**src/rtl/top_block_code_decoder.sv**
```systemverilog
// Soft-decision ML decoder for the (20,A) Reed-Muller block code, A = 1..13.
// Symbols are collected into a fill buffer, handed to a single pending slot,
// and searched exhaustively (one candidate per cycle) by the engine.
// Optional feature macro: BLOCK_CODE_METRIC_EN adds o_best_metric.
module top_block_code_decoder #(
    parameter int DATA_WIDTH = 4,
    parameter int N_CODE     = 20
) (
    input  logic                  i_clk,
    input  logic                  i_rst,
    input  logic [DATA_WIDTH-1:0] i_rx_symbols,
    input  logic                  i_rx_symbols_valid,
    input  logic [3:0]            i_code_length,
    output logic [12:0]           o_decoded_bits,
    output logic                  o_decoded_valid,
    output logic                  o_busy,
    output logic                  o_overflow
`ifdef BLOCK_CODE_METRIC_EN
    ,
    output logic [9:0]            o_best_metric
`endif
);

    typedef enum logic [1:0] {ST_IDLE, ST_SEARCH, ST_DONE} state_t;

    localparam logic [4:0]        LAST_IDX     = 5'(N_CODE - 1);
    localparam logic signed [9:0] METRIC_FLOOR = 10'sh200;

    // Basis sequences: bit i of row n is M_i,n.
    function automatic logic [12:0] basis_row(input logic [4:0] n);
        case (n)
            5'd0:    basis_row = 13'b0110000000011;
            5'd1:    basis_row = 13'b0111000000111;
            5'd2:    basis_row = 13'b1111101001001;
            5'd3:    basis_row = 13'b1110100001101;
            5'd4:    basis_row = 13'b1110010001111;
            5'd5:    basis_row = 13'b1110111010011;
            5'd6:    basis_row = 13'b1111101010101;
            5'd7:    basis_row = 13'b1110110011001;
            5'd8:    basis_row = 13'b1111010011011;
            5'd9:    basis_row = 13'b1111001011101;
            5'd10:   basis_row = 13'b1111011100101;
            5'd11:   basis_row = 13'b1110101100111;
            5'd12:   basis_row = 13'b1111110101001;
            5'd13:   basis_row = 13'b1111010101011;
            5'd14:   basis_row = 13'b1010010110001;
            5'd15:   basis_row = 13'b1011011110011;
            5'd16:   basis_row = 13'b1101001110111;
            5'd17:   basis_row = 13'b1100100111001;
            5'd18:   basis_row = 13'b0000011111011;
            5'd19:   basis_row = 13'b0000001100001;
            default: basis_row = 13'b0000000000000;
        endcase
    endfunction

    // A = 0 behaves as 1, anything above 13 behaves as 13.
    function automatic logic [3:0] clamp_len(input logic [3:0] a);
        if (a == 4'd0) begin
            clamp_len = 4'd1;
        end else if (a > 4'd13) begin
            clamp_len = 4'd13;
        end else begin
            clamp_len = a;
        end
    endfunction

    function automatic logic signed [9:0] sext(input logic [DATA_WIDTH-1:0] s);
        sext = {{(10 - DATA_WIDTH){s[DATA_WIDTH-1]}}, s};
    endfunction

    logic [4:0]            r_cnt;
    logic                  r_commit;
    logic [3:0]            r_fill_a;
    logic [DATA_WIDTH-1:0] r_fill [0:N_CODE-1];
    logic                  r_pend_full;
    logic [3:0]            r_pend_a;
    logic [DATA_WIDTH-1:0] r_pend [0:N_CODE-1];
    logic                  r_overflow;
    state_t                r_state;
    logic [3:0]            r_work_a;
    logic [DATA_WIDTH-1:0] r_work [0:N_CODE-1];
    logic [12:0]           r_cand;
    logic [12:0]           r_best;
    logic signed [9:0]     r_best_metric;
    logic [12:0]           r_decoded_bits;
    logic                  r_decoded_valid;
    logic                  r_busy;
`ifdef BLOCK_CODE_METRIC_EN
    logic signed [9:0]     r_out_metric;
`endif

    logic                  w_load;
    logic [13:0]           w_cand_last;
    logic [N_CODE-1:0]     w_cbits;
    logic signed [9:0]     w_metric;

    assign w_load      = (r_state == ST_IDLE) && r_pend_full;
    assign w_cand_last = (14'd1 << r_work_a) - 14'd1;

    // Codeword bits of the current candidate; cand never has bits at or above A.
    always_comb begin
        w_cbits = '0;
        for (int n = 0; n < N_CODE; n++) begin
            w_cbits[n] = ^(r_cand & basis_row(5'(n)));
        end
    end

    // Correlation of the work buffer against the candidate codeword, one combinational sum.
    always_comb begin
        w_metric = 10'sd0;
        for (int n = 0; n < N_CODE; n++) begin
            w_metric = w_metric + (w_cbits[n] ? -sext(r_work[n]) : sext(r_work[n]));
        end
    end

    // Symbol collection into the fill buffer; flags a commit after symbol 19.
    always_ff @(posedge i_clk or negedge i_rst) begin
        if (!i_rst) begin
            r_cnt    <= 5'd0;
            r_commit <= 1'b0;
            r_fill_a <= 4'd1;
            for (int n = 0; n < N_CODE; n++) begin
                r_fill[n] <= '0;
            end
        end else begin
            r_commit <= 1'b0;
            if (i_rx_symbols_valid) begin
                r_fill[r_cnt] <= i_rx_symbols;
                if (r_cnt == 5'd0) begin
                    r_fill_a <= clamp_len(i_code_length);
                end
                if (r_cnt == LAST_IDX) begin
                    r_cnt    <= 5'd0;
                    r_commit <= 1'b1;
                end else begin
                    r_cnt <= r_cnt + 5'd1;
                end
            end
        end
    end

    // Pending slot: filled by a commit, freed by the engine load, drop on collision.
    always_ff @(posedge i_clk or negedge i_rst) begin
        if (!i_rst) begin
            r_pend_full <= 1'b0;
            r_pend_a    <= 4'd1;
            r_overflow  <= 1'b0;
            for (int n = 0; n < N_CODE; n++) begin
                r_pend[n] <= '0;
            end
        end else begin
            if (r_commit) begin
                if (r_pend_full && !w_load) begin
                    r_overflow <= 1'b1;
                end else begin
                    r_pend      <= r_fill;
                    r_pend_a    <= r_fill_a;
                    r_pend_full <= 1'b1;
                end
            end else if (w_load) begin
                r_pend_full <= 1'b0;
            end
        end
    end

    // Search engine: load, exhaustive candidate scan, then register the winner.
    always_ff @(posedge i_clk or negedge i_rst) begin
        if (!i_rst) begin
            r_state         <= ST_IDLE;
            r_work_a        <= 4'd1;
            r_cand          <= 13'd0;
            r_best          <= 13'd0;
            r_best_metric   <= 10'sd0;
            r_decoded_bits  <= 13'd0;
            r_decoded_valid <= 1'b0;
            r_busy          <= 1'b0;
            for (int n = 0; n < N_CODE; n++) begin
                r_work[n] <= '0;
            end
`ifdef BLOCK_CODE_METRIC_EN
            r_out_metric    <= 10'sd0;
`endif
        end else begin
            r_decoded_valid <= 1'b0;
            case (r_state)
                ST_IDLE: begin
                    if (w_load) begin
                        r_work        <= r_pend;
                        r_work_a      <= r_pend_a;
                        r_cand        <= 13'd0;
                        r_best        <= 13'd0;
                        r_best_metric <= METRIC_FLOOR;
                        r_busy        <= 1'b1;
                        r_state       <= ST_SEARCH;
                    end else begin
                        r_busy <= 1'b0;
                    end
                end
                ST_SEARCH: begin
                    // Strictly greater keeps the lowest candidate on ties.
                    if (w_metric > r_best_metric) begin
                        r_best_metric <= w_metric;
                        r_best        <= r_cand;
                    end
                    if ({1'b0, r_cand} == w_cand_last) begin
                        r_state <= ST_DONE;
                    end else begin
                        r_cand <= r_cand + 13'd1;
                    end
                end
                ST_DONE: begin
                    r_decoded_bits  <= r_best;
                    r_decoded_valid <= 1'b1;
`ifdef BLOCK_CODE_METRIC_EN
                    r_out_metric    <= r_best_metric;
`endif
                    r_state         <= ST_IDLE;
                end
                default: begin
                    r_state <= ST_IDLE;
                end
            endcase
        end
    end

    assign o_decoded_bits  = r_decoded_bits;
    assign o_decoded_valid = r_decoded_valid;
    assign o_busy          = r_busy;
    assign o_overflow      = r_overflow;
`ifdef BLOCK_CODE_METRIC_EN
    assign o_best_metric   = r_out_metric;
`endif

endmodule

```
**config.mk**
```make
export PLATFORM = asap7
export DESIGN_NAME = top_block_code_decoder
export DESIGN_NICKNAME = d
export VERILOG_FILES = /design/src/rtl/top_block_code_decoder.sv
export SDC_FILE = /design/constraint.sdc
export NUM_CORES = 1
export LEC_CHECK = 0
export BUFFER_PORTS_ARGS = -buffer_cell BUFx4_ASAP7_75t_R
export CAP_MARGIN = 20
export CORE_AREA = 0.8 0.8 34.6 34.8
export CORNER = BC
export CTS_CLUSTER_DIAMETER = 50
export CTS_CLUSTER_SIZE = 30
export DETAILED_ROUTE_END_ITERATION = 10
export DIE_AREA = 0 0 35.4 35.6
export HOLD_SLACK_MARGIN = 2.0
export SETUP_SLACK_MARGIN = 20.0
export SLEW_MARGIN = 20
export SYNTH_ARGS = -nofsm -noshare
export SYNTH_HDL_FRONTEND = slang
export SYNTH_SLANG_ARGS = --single-unit
```
**constraint.sdc**
```tcl
# times in ps, capacitances in fF
create_clock -name i_clk -period 840 [get_ports i_clk]
set_input_delay 84 -clock i_clk [delete_from_list [all_inputs] [get_ports i_clk]]
set_output_delay 84 -clock i_clk [all_outputs]
set_load 3 [all_outputs]
```
Word level (Yosys, flattened, before mapping) --
Index checks and enable logic that the tools add are counted.
Storage, ports and cells: register bits after elaboration 313, input bits 11, output and inout port bits 16, word-level logic and storage cells 213
Cells by class: $add $sub $neg 42, $lt $le $gt $ge 4, equal/unequal tests 9, shift-type cells 1, muxes and demuxes 44, bitwise gates (word level) 2, reduce and logical (&&, ||, !) cells 37
Operators by type and width (count):
- XOR reduction 13 bit | 20
- two-way mux 10 bit | 22
- negator 4 -> 10 bit | 20
- adder 10 bit | 19
- bitwise mux 80 bit | 1
- case mux 13 bit (2 select lines) | 2
- two-way mux 13 bit | 3
- demux 4 bit (select 5 bit) | 1
- case mux 10 bit (2 select lines) | 1
- equality test 13 x 14 -> 1 bit | 1
- << shifter 1 x 4 -> 14 bit (first input constant) | 1
- subtractor 14 x 1 -> 14 bit (second input constant) | 1
- adder 13 x 1 -> 13 bit (second input constant) | 1
- two-way mux 4 bit | 3
- AND reduction 2 bit | 6
- > comparator 10 bit | 1
- inequality test 2 bit (second input constant) | 5
- two-way mux 1 bit | 7
- greater-or-equal comparator 6 bit (second input constant) | 1
- less-than comparator 6 x 1 -> 1 bit (second input constant) | 1
- inverter 5 -> 6 bit | 1
- AND reduction 3 bit | 2
- adder 5 x 1 -> 5 bit (second input constant) | 1
- equality test 5 bit (second input constant) | 1
- other kinds (13) | 17

Depth between registers and ports, before layout --
Gate-level depths: netlist of run 1.
word-level depth 24, gate-level depth with buffers 35, mapped depth without buffers 33

Least setup slack after synthesis of run 1 --
Ideal clock, no wire load.
kind register to register, start register r_cand[12], end register r_best[12], library setup time 14.9 ps, arrival 852.6 ps, required time 825.1 ps, slack -27.5 ps, stages on the path, launching flop included 29, path buffers 1, clock period less this slack 867.5 ps, path through DFFASRHQNx1 XNOR2x2 XNOR2x2 XNOR2x2 XNOR2x2 OR2x2 XNOR2x2 FAx1 INVx1 FAx1 FAx1 FAx1 FAx1 XOR2x2 XNOR2x2 AND4x1 FAx1 INVx1 FAx1 INVx1 AND2x2 OR4x1 OR2x2 AO221x1 AO222x2 AOI221x1 OA31x2 BUFx2 AO33x2
Between the ends: longest elaborated chain between the ends 23, elaborated cells between the ends (all ways) 55, those cells by class 18 x add/sub; 1 x order compare; 1 x eq/ne; 18 x mux; 17 x reduce/logical
Ends and longest elaborated chain:
- from (decl) | line 82 | logic [12:0] r_cand;
- from (signal assigned) | line 208 | r_cand <= r_cand + 13'd1;
- XOR reduction 13 bit | line 104 | w_cbits[n] = ^(r_cand & basis_row(5'(n)));
- two-way mux 10 bit | line 112 | w_metric = w_metric + (w_cbits[n] ? -sext(r_work[n]) : sext(r_work[n]));
- adder 10 bit (18 in series) | line 112
- > comparator 10 bit | line 201 | if (w_metric > r_best_metric) begin
- inequality test 2 bit (no line)
- AND reduction 3 bit (no line)
- to (signal assigned) | line 203 | r_best <= r_cand;
- to (decl) | line 83 | logic [12:0] r_best;
Parallel ways exist; a longest one is shown, timed or not. The select of a mux whose other input is x is not followed. A chain may end at the register's enable or synchronous reset.

Worst setup path after layout of run 1 --
start register r_cand[12], end register r_best_metric[6]
Between the ends: longest elaborated chain between the ends 23, elaborated cells between the ends (all ways) 55, those cells by class 18 x add/sub; 1 x order compare; 1 x eq/ne; 18 x mux; 17 x reduce/logical
Ends and longest elaborated chain:
- XOR reduction 13 bit | line 104
- two-way mux 10 bit | line 112
- adder 10 bit (15 in series) | line 112
- adder 10 bit (*) (3 in series) | line 112
- > comparator 10 bit | line 201
- inequality test 2 bit (no line)
- AND reduction 3 bit (no line)
- to (signal assigned) | line 202 | r_best_metric <= w_metric;
- to (decl) | line 84 | logic signed [9:0] r_best_metric;
Every way passes the cells marked *; elsewhere a longest branch is shown, timed or not. The select of a mux whose other input is x is not followed.

==> results of run 1 <==
==> cells by family after synthesis <==
kind of cell / after synthesis
other: 1
AND/OR/NAND/NOR: 492
AO/OA/AOI/OAI: 410
flip-flops: 313
XOR/XNOR: 182
buffers and inverters: 290
adder cells (fa/ha/maj): 102
==> repair_timing <==
action	in CTS	in global routing
gates cloned	4	0
setup buffers	3	1
gates resized for setup	1	0
pin swaps	22	9
setup endpoints to repair	23	23
==> cell usage after synthesis (2+ instances only) <==
| cell | n |
|---|---|
| AO21x1 | 80 |
| MAJx2 | 11 |
| OR3x1 | 38 |
| AND3x1 | 45 |
| BUFx6f | 3 |
| OR4x1 | 9 |
| AND4x1 | 4 |
| OAI21x1 | 18 |
| XOR2x2 | 19 |
| AO31x2 | 2 |
| OA211x2 | 9 |
| NOR3x1 | 3 |
| AO22x1 | 5 |
| OR5x1 | 2 |
| FAx1 | 91 |
| NOR2x1 | 69 |
| DFFASRHQNx1 | 313 |
| AND2x2 | 182 |
| OR2x2 | 28 |
| OA22x2 | 2 |
| NAND2x1 | 110 |
| OA33x2 | 2 |
| BUFx3 | 4 |
| OA21x2 | 108 |
| XNOR2x1 | 3 |
| OA31x2 | 3 |
| XNOR2x2 | 160 |
| AOI21x1 | 154 |
| BUFx2 | 73 |
| AO221x1 | 2 |
| INVx1 | 210 |
| AO33x2 | 22 |
==> layout make-up <==
class | instances | area (um2) | area share (%)
Timing Repair Buffer | 122 | 12.0 | 3.91
Tie cell | 313 | 13.7 | 4.47
Multi-Input combinational cell | 1190 | 139 | 45.4
Sequential cell | 313 | 119 | 38.7
Clock buffer | 14 | 4.05 | 1.32
Inverter | 210 | 9.20 | 3.00
Clock inverter | 2 | 0.598 | 0.195
Tap cell | 313 | 9.13 | 2.98
==> worst max-delay path: cells and delay by family, from the launching register on <==
family / cells / cell delay [ps]
fa+ha+maj: 9 / 320
xor+xnor: 7 / 178
buf+inv: 10 / 146
compound gates: 6 / 133
flops: 1 / 45
simple gates: 2 / 43
==> per-stage QoR <==
stage / cell area (um2) / util, %
2_1_floorplan: 286 / -
3_3_place_gp: 300 / 26.3
3_5_place_dp: 300 / 26.3
4_1_cts: 306 / 26.8
5_1_grt: 307 / 26.9
6_report: 307 / 26.9
==> state kept, by name, summed over array words and instances (netlist names) <==
signal and count:
r_cand 13, r_pend 80, r_commit 1, r_best_metric 10, r_fill_a 4, o_overflow 1, r_pend_full 1, r_state 2
r_pend_a 4, r_cnt 5, o_decoded_valid 1, r_fill 80, r_work_a 4, o_decoded_bits 13, o_busy 1, r_best 13
r_work 80
==> path summary, 6_finish.rpt <==
check	startpoint	end	slack, ps	depth (start not counted)
max	r_cand[12]	r_best_metric[6]	-45	34
min	i_rst	r_work[17]	16	1
max reg2reg	r_cand[12]	r_best_metric[6]	-45	34
min reg2reg	o_overflow	o_overflow	38	1
max in group asynchronous	i_rst	r_fill_a[0]	664	3
min in group i_clk	i_code_length[2]	r_fill_a[2]	38	2
==> layout by cell type (no fill, tap or decap), drive strengths merged, types with 80 or more instances in the layout <==
master and instances:
OA21 108, NAND2 110, INV 211, DFFASRHQN 313
BUF 136, AOI21 154, XNOR2 163, FA 91
AO21 80, AND2 182, TIEHI 313
==> routing by layer <==
metal  wire length [um]  vias up  track usage (%)
M5                   60        0            0.437
M1                    -     5989                -
M7                    0        -                0
M3                 2580      586             10.1
M6                    0        0                0
M2                 2230     9680             13.0
M4                  330       31            0.876
==> qor.yml, run 1 <==
status:
  outcome: "finished with violations"
  violations: "setup timing"
clocking:
  holdBufCountCts: 0
  h-tree-depth: 1
  cts_buffers: 14
  cts_sinks: 313
  path_clk_slew_ps: 20
  cts_buffer_depth: 3
  cts_tree: "done"
  clk_latency_ps: 70
  cts-root-buf: "BUFx8"
synth:
  netlist_instances: 1790
  ys_seq_area_share_pct: 43.6
  synth-seq-cells: 313
  synth_compound_area_share_pct: 16.7
  yosys.area.top_type: "DFFASRHQNx1"
  synth_top_area_share_pct: 43.6
  ys_types: 38
  synthAdderAreaFrac_pct: 7.35
  synth_xor_area_share_pct: 10.7
  ys.flop_type: "DFFASRHQNx1"
  yosysWarnings: 1
  synthArstFlopShare_pct: 100
  synth_comb_area_leader: "compound AO/OA/AOI/OAI gates"
  synthSimpleGateAreaFrac_pct: 16.0
  synth.area.top_cells: "DFFASRHQNx1, XNOR2x2, FAx1, AOI21x1, AND2x2"
  syn-mean-instance-area_um2: 0.152
  syn-cell-area_um2: 272
sta:
  period_minus_slack_ps: 885
  fin_setup_tns_ps: -951
  worst_hold_slack_ps: 16.3
  drv_slew: 0
  hold_viol: 0
  fmax_mhz: 1130
  worst_pin_slew_ps: 278
  slew-limit-headroom_pct: 13.2
  finClkSkew_ps: 8.87
  finalWorstSetupSlack_ps: -45.1
  rsz0062_at_grt: "yes"
  fin_crit_sh_pct: 105
  finalSetupViolCount: 22
die:
  die_area_um2: 1260
  die_y_um: 35.6
  die_x_um: 35.4
  core-area_um2: 1140
  start_util_pct: 23.9
  ioPinCount: 27
  rows: 125
global_route:
  gr-usage-all-layers_pct: 5.03
  grt_overflow: 0
  first_global_vias: 14692
  grt_pass1_wl_um: 8250
  grt_max_degree: 117
worst_setup_path:
  worstSetupPathType: "reg2reg"
  cp_slowest_cell: "FAx1"
  startpoint_type: "register"
  worstPathArrival_ps: 937
  critical_path.max_stage_delay_ps: 51
  crit_fanout: 5
  cp-end-kind: "register"
  cp_data_required_time_ps: 892
  path_common_cell: "FAx1"
detailed_routing:
  dr.pass1.iters: 4
  via_count: 16286
  wl_per_cell_um: 2.10
  via_per_inst: 6.57
  drtIter0Drc: 393
  ant_nets: 0
  drt-total-wl_um: 5200
  drc: 0
placed_design:
  post-dp-hpwl_um: 3770
  dp_cells: 2451
  portBuffers: 26
  gp_congestion: 0.560
  pre_cts_ws_ps: -46.2
layout:
  drive_above_1_share_pct: 32.0
  final_cells: 2477
  antenna_cells: 0
  fin_nets: 2266
  num-fill-cells: 4937
  syn_to_final_growth_pct: 12.5
run:
  drv_cap: 0
hold_path:
  hold_path.class: "in2async"
Power of run 1 is left out: the tool's default activity adds up to more than one toggle a clock period on the data nets, which glitch-free logic cannot reach.
==> run 2: changes to the inputs <==
--- a/config.mk
+++ b/config.mk
@@ -16,5 +16,4 @@
 export HOLD_SLACK_MARGIN = 2.0
 export SETUP_SLACK_MARGIN = 20.0
-export SLEW_MARGIN = 20
 export SYNTH_ARGS = -nofsm -noshare
 export SYNTH_HDL_FRONTEND = slang
==> constraint.sdc (replaced) <==
# times in ps, capacitances in fF
create_clock -name i_clk -period 840 [get_ports i_clk]
set_input_delay 126 -clock i_clk [delete_from_list [all_inputs] [get_ports i_clk]]
set_output_delay 126 -clock i_clk [all_outputs]
set_load 3 [all_outputs]
==> run 2 against run 1 <==
Against the previous run:
- the run still ends with setup timing unresolved
- hold slack better by 21 ps
- wire length about the same
- design area is 0.21% lower
- maximum frequency grew 0.28%
- clock skew fell by 0.35 ps
- via count barely moved
- worst setup slack better by 2.5 ps
- die area is the same
- non-clock buffer count down 2
- sequential share of layout area grew 0.081 points
- critical path type unchanged
==> qor.yml, run 2 (same netlist as run 1, synthesis figures left out) <==
hold_path:
  hold_path_depth: 1
  min_to: "o_overflow"
  min_from: "o_overflow"
  hold_path.class: "reg2reg"
die:
  die_y_um: 35.6  # unchanged
  die_x_um: 35.4  # unchanged
  start_util_pct: 23.9  # unchanged
  die_area_um2: 1260  # unchanged
  core-area_um2: 1140  # unchanged
  rows: 125  # unchanged
  ioPinCount: 27  # unchanged
detailed_routing:
  drtIter0Drc: 415  # +5.6%
  drc: 0  # unchanged
  drt-total-wl_um: 5200  # about the same
  ant_nets: 0  # unchanged
  via_count: 16279  # -0.043%
  via_per_inst: 6.58  # about the same
  dr.pass1.iters: 4  # unchanged
  wl_per_cell_um: 2.10  # about the same
sta:
  fin_crit_sh_pct: 105  # -0.30 points
  slew-limit-headroom_pct: 3.86  # -9.3 points
  finClkSkew_ps: 8.52  # -0.348 ps
  period_minus_slack_ps: 883  # -2.51 ps
  fmax_mhz: 1130  # +0.28%
  worst_pin_slew_ps: 308  # +29.8 ps
  finalWorstSetupSlack_ps: -42.6  # +2.51 ps
  rsz0062_at_grt: "yes"
  finalSetupViolCount: 22  # unchanged
  hold_viol: 0  # unchanged
  drv_slew: 0  # unchanged
clocking:
  clk_latency_ps: 70  # about the same
  cts_buffers: 14  # unchanged
  h-tree-depth: 1  # unchanged
  holdBufCountCts: 0  # unchanged
  cts_buffer_depth: 3  # unchanged
  path_clk_slew_ps: 19  # about the same
  cts-root-buf: "BUFx8"
  cts_sinks: 313  # unchanged
  cts_tree: "done"
global_route:
  grt_pass1_wl_um: 8250  # unchanged
  grt_overflow: 0  # unchanged
  first_global_vias: 14692  # unchanged
  grt_max_degree: 117  # unchanged
  gr-usage-all-layers_pct: 5.03  # unchanged
layout:
  drive_above_1_share_pct: 32.0  # -0.063 points
  layout_common_cells: "DFFASRHQNx1, TIEHIx1, INVx1"
  num-fill-cells: 4939  # +0.041%
  design_area_um2: 306  # -0.21%
  syn_to_final_growth_pct: 12.3
  antenna_cells: 0  # unchanged
  top_regs: "r_fill (80), r_pend (80), r_work (80)"
  fin_nets: 2264  # -0.088%
worst_setup_path:
  rr_startpoint: "r_cand[12]"
  cp-end-kind: "register"
  startpoint_type: "register"
  path_common_cell: "FAx1"
  crit_fanout: 5  # unchanged
  worstSetupPathType: "reg2reg"
  r2r_end: "r_best_metric[6]"
  cp_slowest_cell: "FAx1"
  rr_worst_depth: 34  # unchanged
  regToRegSetupSlack_ps: -43  # +3 ps
  cp_data_required_time_ps: 892  # about the same
  worstPathArrival_ps: 934  # -2 ps
  critical_path.max_stage_delay_ps: 51  # about the same
placed_design:
  gp_congestion: 0.560  # unchanged
  portBuffers: 26  # unchanged
  post-dp-hpwl_um: 3770  # unchanged
  dpl-instance-area_um2: 300  # unchanged
status:
  outcome: "finished with violations"
  violations: "setup timing"
run:
  drv_cap: 0  # unchanged
[run 2: cell count changes in the layout (fill, tap and decap cells not counted), sizes merged]
| cell | delta |
|---|---|
| BUF | -2 |
[run 2: critical path: cells and delay by family (launching register included)]
family	cells	cell delay, ps
fa+ha+maj	9	317
xor+xnor	7	179
buf+inv	10	145
compound gates	6	133
flops	1	45
simple gates	2	43
[run 2: worst max path at each step]
stage               startpoint               end  slack, ps  depth (start not counted)
detailed placement  r_cand[12]         r_best[6]        -46                         31
global placement    r_cand[12]         r_best[6]        -41                         31
floorplan            r_cand[0]         r_best[4]        -14                         28
finish              r_cand[12]  r_best_metric[6]        -43                         34
global route        r_cand[12]         r_best[6]        -75                         34
CTS                 r_cand[12]         r_best[6]        -49                         31
[run 2: repair_timing]
item | CTS | global route
setup endpoints to repair | 23 | 23
pin swaps | 22 | 9
gates cloned | 4 | 0
gates resized for setup | 1 | 0
setup buffers | 3 | 1
[run 2: stage by stage]
stage          setup TNS [ps]  utilization, %  hold slack [ps]  worst slack, ps  std cells
2_1_floorplan            -274               -             35.9            -13.8       2102
3_3_place_gp             -855            26.3             38.7            -40.7       2451
3_5_place_dp             -976            26.3             37.9            -46.2       2451
4_1_cts                 -1024            26.8             38.2            -48.9       2474
5_1_grt                 -1639            26.9             39.0            -74.8       2475
6_report                 -892            26.9             37.8            -42.6       2475
[run 2: layer usage]
metal,GRT usage (%),wire [um],share of wire (%),vias to the layer above
M3,10.1,2580,50,590
M6,0,0,0,0
M7,0,0,0,-
M4,0.876,325,6.2,31
M1,-,-,-,5985
M5,0.437,60,1.2,0
M2,13.0,2240,43,9673
[run 2: layout make-up]
cell class,instances,area (um2),share of cell area (%)
multi-input combinational,1190,139,45.5
sequential,313,119,38.8
tie,313,13.7,4.48
timing repair buffer,120,11.3,3.70
inverter,210,9.20,3.01
tap,313,9.13,2.98
clock buffer,14,4.05,1.33
clock inverter,2,0.598,0.195
Power of run 2 is left out for the same reason.
==> run 3: changes to the inputs <==
CTS_BUF_LIST = BUFx4_ASAP7_75t_R   (was not set)
==> run 3 against run 2 <==
Against the previous run:
- the flow still finishes with violations (setup timing)
- hold slack improved by 0.16 ps
- die area unchanged
- clock-buffer cell count unchanged
- critical path type unchanged
==> qor.yml, run 3 (same netlist as run 1, synthesis figures left out) <==
status:
  outcome: "finished with violations"
  violations: "setup timing"
worst_setup_path:
  cp_data_required_time_ps: 904  # +12 ps
  regToRegSetupSlack_ps: -42  # about the same
  crit_fanout: 7  # +2
  path_common_cell: "FAx1"
  critical_path.max_stage_delay_ps: 49  # about the same
  cp_slowest_cell: "DFFASRHQNx1"
  worstSetupPathType: "reg2reg"
  startpoint_type: "register"
  cp-end-kind: "register"
  worstPathArrival_ps: 946  # +11 ps
sta:
  fin_crit_sh_pct: 105  # about the same
  worst_pin_slew_ps: 268  # -39.4 ps
  finalWorstSetupSlack_ps: -42.1  # +0.523 ps
  fmax_mhz: 1130  # about the same
  worst_hold_slack_ps: 37.9  # +0.165 ps
  period_minus_slack_ps: 882  # -0.523 ps
  slew-limit-headroom_pct: 16.2  # +12 points
  finClkSkew_ps: 8.82  # +0.300 ps
  finalSetupViolCount: 22  # unchanged
  hold_viol: 0  # unchanged
  drv_slew: 0  # unchanged
  rsz0062_at_grt: "yes"
layout:
  multiInputGateArea_um2: 139  # about the same
  final_cells: 2476  # +0.040%
  top_regs: "r_fill (80), r_pend (80), r_work (80)"
  fin_nets: 2265  # +0.044%
  layout_common_cells: "DFFASRHQNx1, TIEHIx1, INVx1"
  syn_to_final_growth_pct: 11.3
  antenna_cells: 0  # unchanged
  num-fill-cells: 4951  # +0.24%
  drive_above_1_share_pct: 32.0  # about the same
  register_area_um2: 119  # unchanged
die:
  start_util_pct: 23.9  # unchanged
  ioPinCount: 27  # unchanged
  core-area_um2: 1140  # unchanged
  rows: 125  # unchanged
  die_y_um: 35.6  # unchanged
  die_x_um: 35.4  # unchanged
  die_area_um2: 1260  # unchanged
placed_design:
  gp_congestion: 0.560  # unchanged
  portBuffers: 26  # unchanged
  dp_cells: 2451  # unchanged
  post-dp-hpwl_um: 3770  # unchanged
clocking:
  h-tree-depth: 1  # unchanged
  cts_buffers: 14  # unchanged
  cts-root-buf: "BUFx4"
  clk_latency_ps: 81  # +11 ps
  cts_tree: "done"
  cts_buffer_depth: 3  # unchanged
  cts_sinks: 313  # unchanged
  path_clk_slew_ps: 43  # +24 ps
global_route:
  grt_max_degree: 117  # unchanged
  grt_pass1_wl_um: 8230  # -0.30%
  gr-usage-all-layers_pct: 5.02  # -0.014 points
  grt_overflow: 0  # unchanged
  first_global_vias: 14704  # +0.082%
detailed_routing:
  dr.pass1.iters: 4  # unchanged
  drtIter0Drc: 386  # -7.0%
  drc: 0  # unchanged
  via_count: 16299  # +0.12%
  drt-total-wl_um: 5180  # -0.35%
  wl_per_cell_um: 2.09  # -0.39%
  via_per_inst: 6.58  # about the same
  ant_nets: 0  # unchanged
run:
  drv_cap: 0  # unchanged
hold_path:
  hold_path.class: "reg2reg"
run 3: path summary, 6_finish.rpt:
check	end	cells past startpoint	startpoint
worst max-delay path	r_best[1]	34	r_cand[12]
worst min-delay path	o_overflow	1	o_overflow
worst max register to register	r_best[1]	34	r_cand[12]
worst min register to register	o_overflow	1	o_overflow
max in group asynchronous	r_fill_a[0]	2	i_rst
min in group asynchronous	r_work[17]	1	i_rst
run 3: repair_timing:
| item | in CTS | in global routing |
|---|---|---|
| cloned | 3 | 0 |
| hold buffers | 0 | 0 |
| endpoints found under the hold margin | 0 | 0 |
| setup buffers | 5 | 0 |
| gates resized for setup | 1 | 0 |
| setup endpoints to repair | 23 | 23 |
| pin swaps | 22 | 12 |
run 3: critical path, delay by kind of cell, from the launching register on:
family	cells	cell delay [ps]
xor gates and xnor gates	7	185
DFF	1	49
buffers and inverters	10	150
AOI/OAI and AO/OA	6	137
adders and majority gates	9	298
and+or+nand+nor	2	43
run 3: per-stage QoR:
step | area (um2) | util [%] | TNS, ps | worst slack (ps)
after global placement | 300 | 26.3 | -855 | -40.7
after detailed placement | 300 | 26.3 | -976 | -46.2
after CTS | 303 | 26.6 | -1006 | -47.6
after floorplan | 286 | - | -274 | -13.8
after global routing | 303 | 26.6 | -1658 | -76.5
final | 303 | 26.6 | -886 | -42.1
run 3: cell type report:
cell class              instances  area share (%)
clock buffers                  14           0.471
multi-input cells            1189            45.9
tie cells                     313            4.52
inverters                     210            3.03
well taps                     313            3.01
flip-flops and latches        313            39.1
clock inverters                 2          0.0962
repair buffers                122            3.85
run 3: metal layers:
layer / global-route usage [%] / vias to the layer above / share of wire [%] / wire length [um]
M6: 0 / 0 / 0 / 0
M5: 0.437 / 0 / 1.1 / 59
M1: - / 5984 / - / -
M2: 13.0 / 9706 / 43 / 2230
M3: 10.1 / 576 / 50 / 2570
M4: 0.849 / 33 / 6.3 / 325
M7: 0 / - / 0 / 0
Power of run 3 is left out for the same reason.
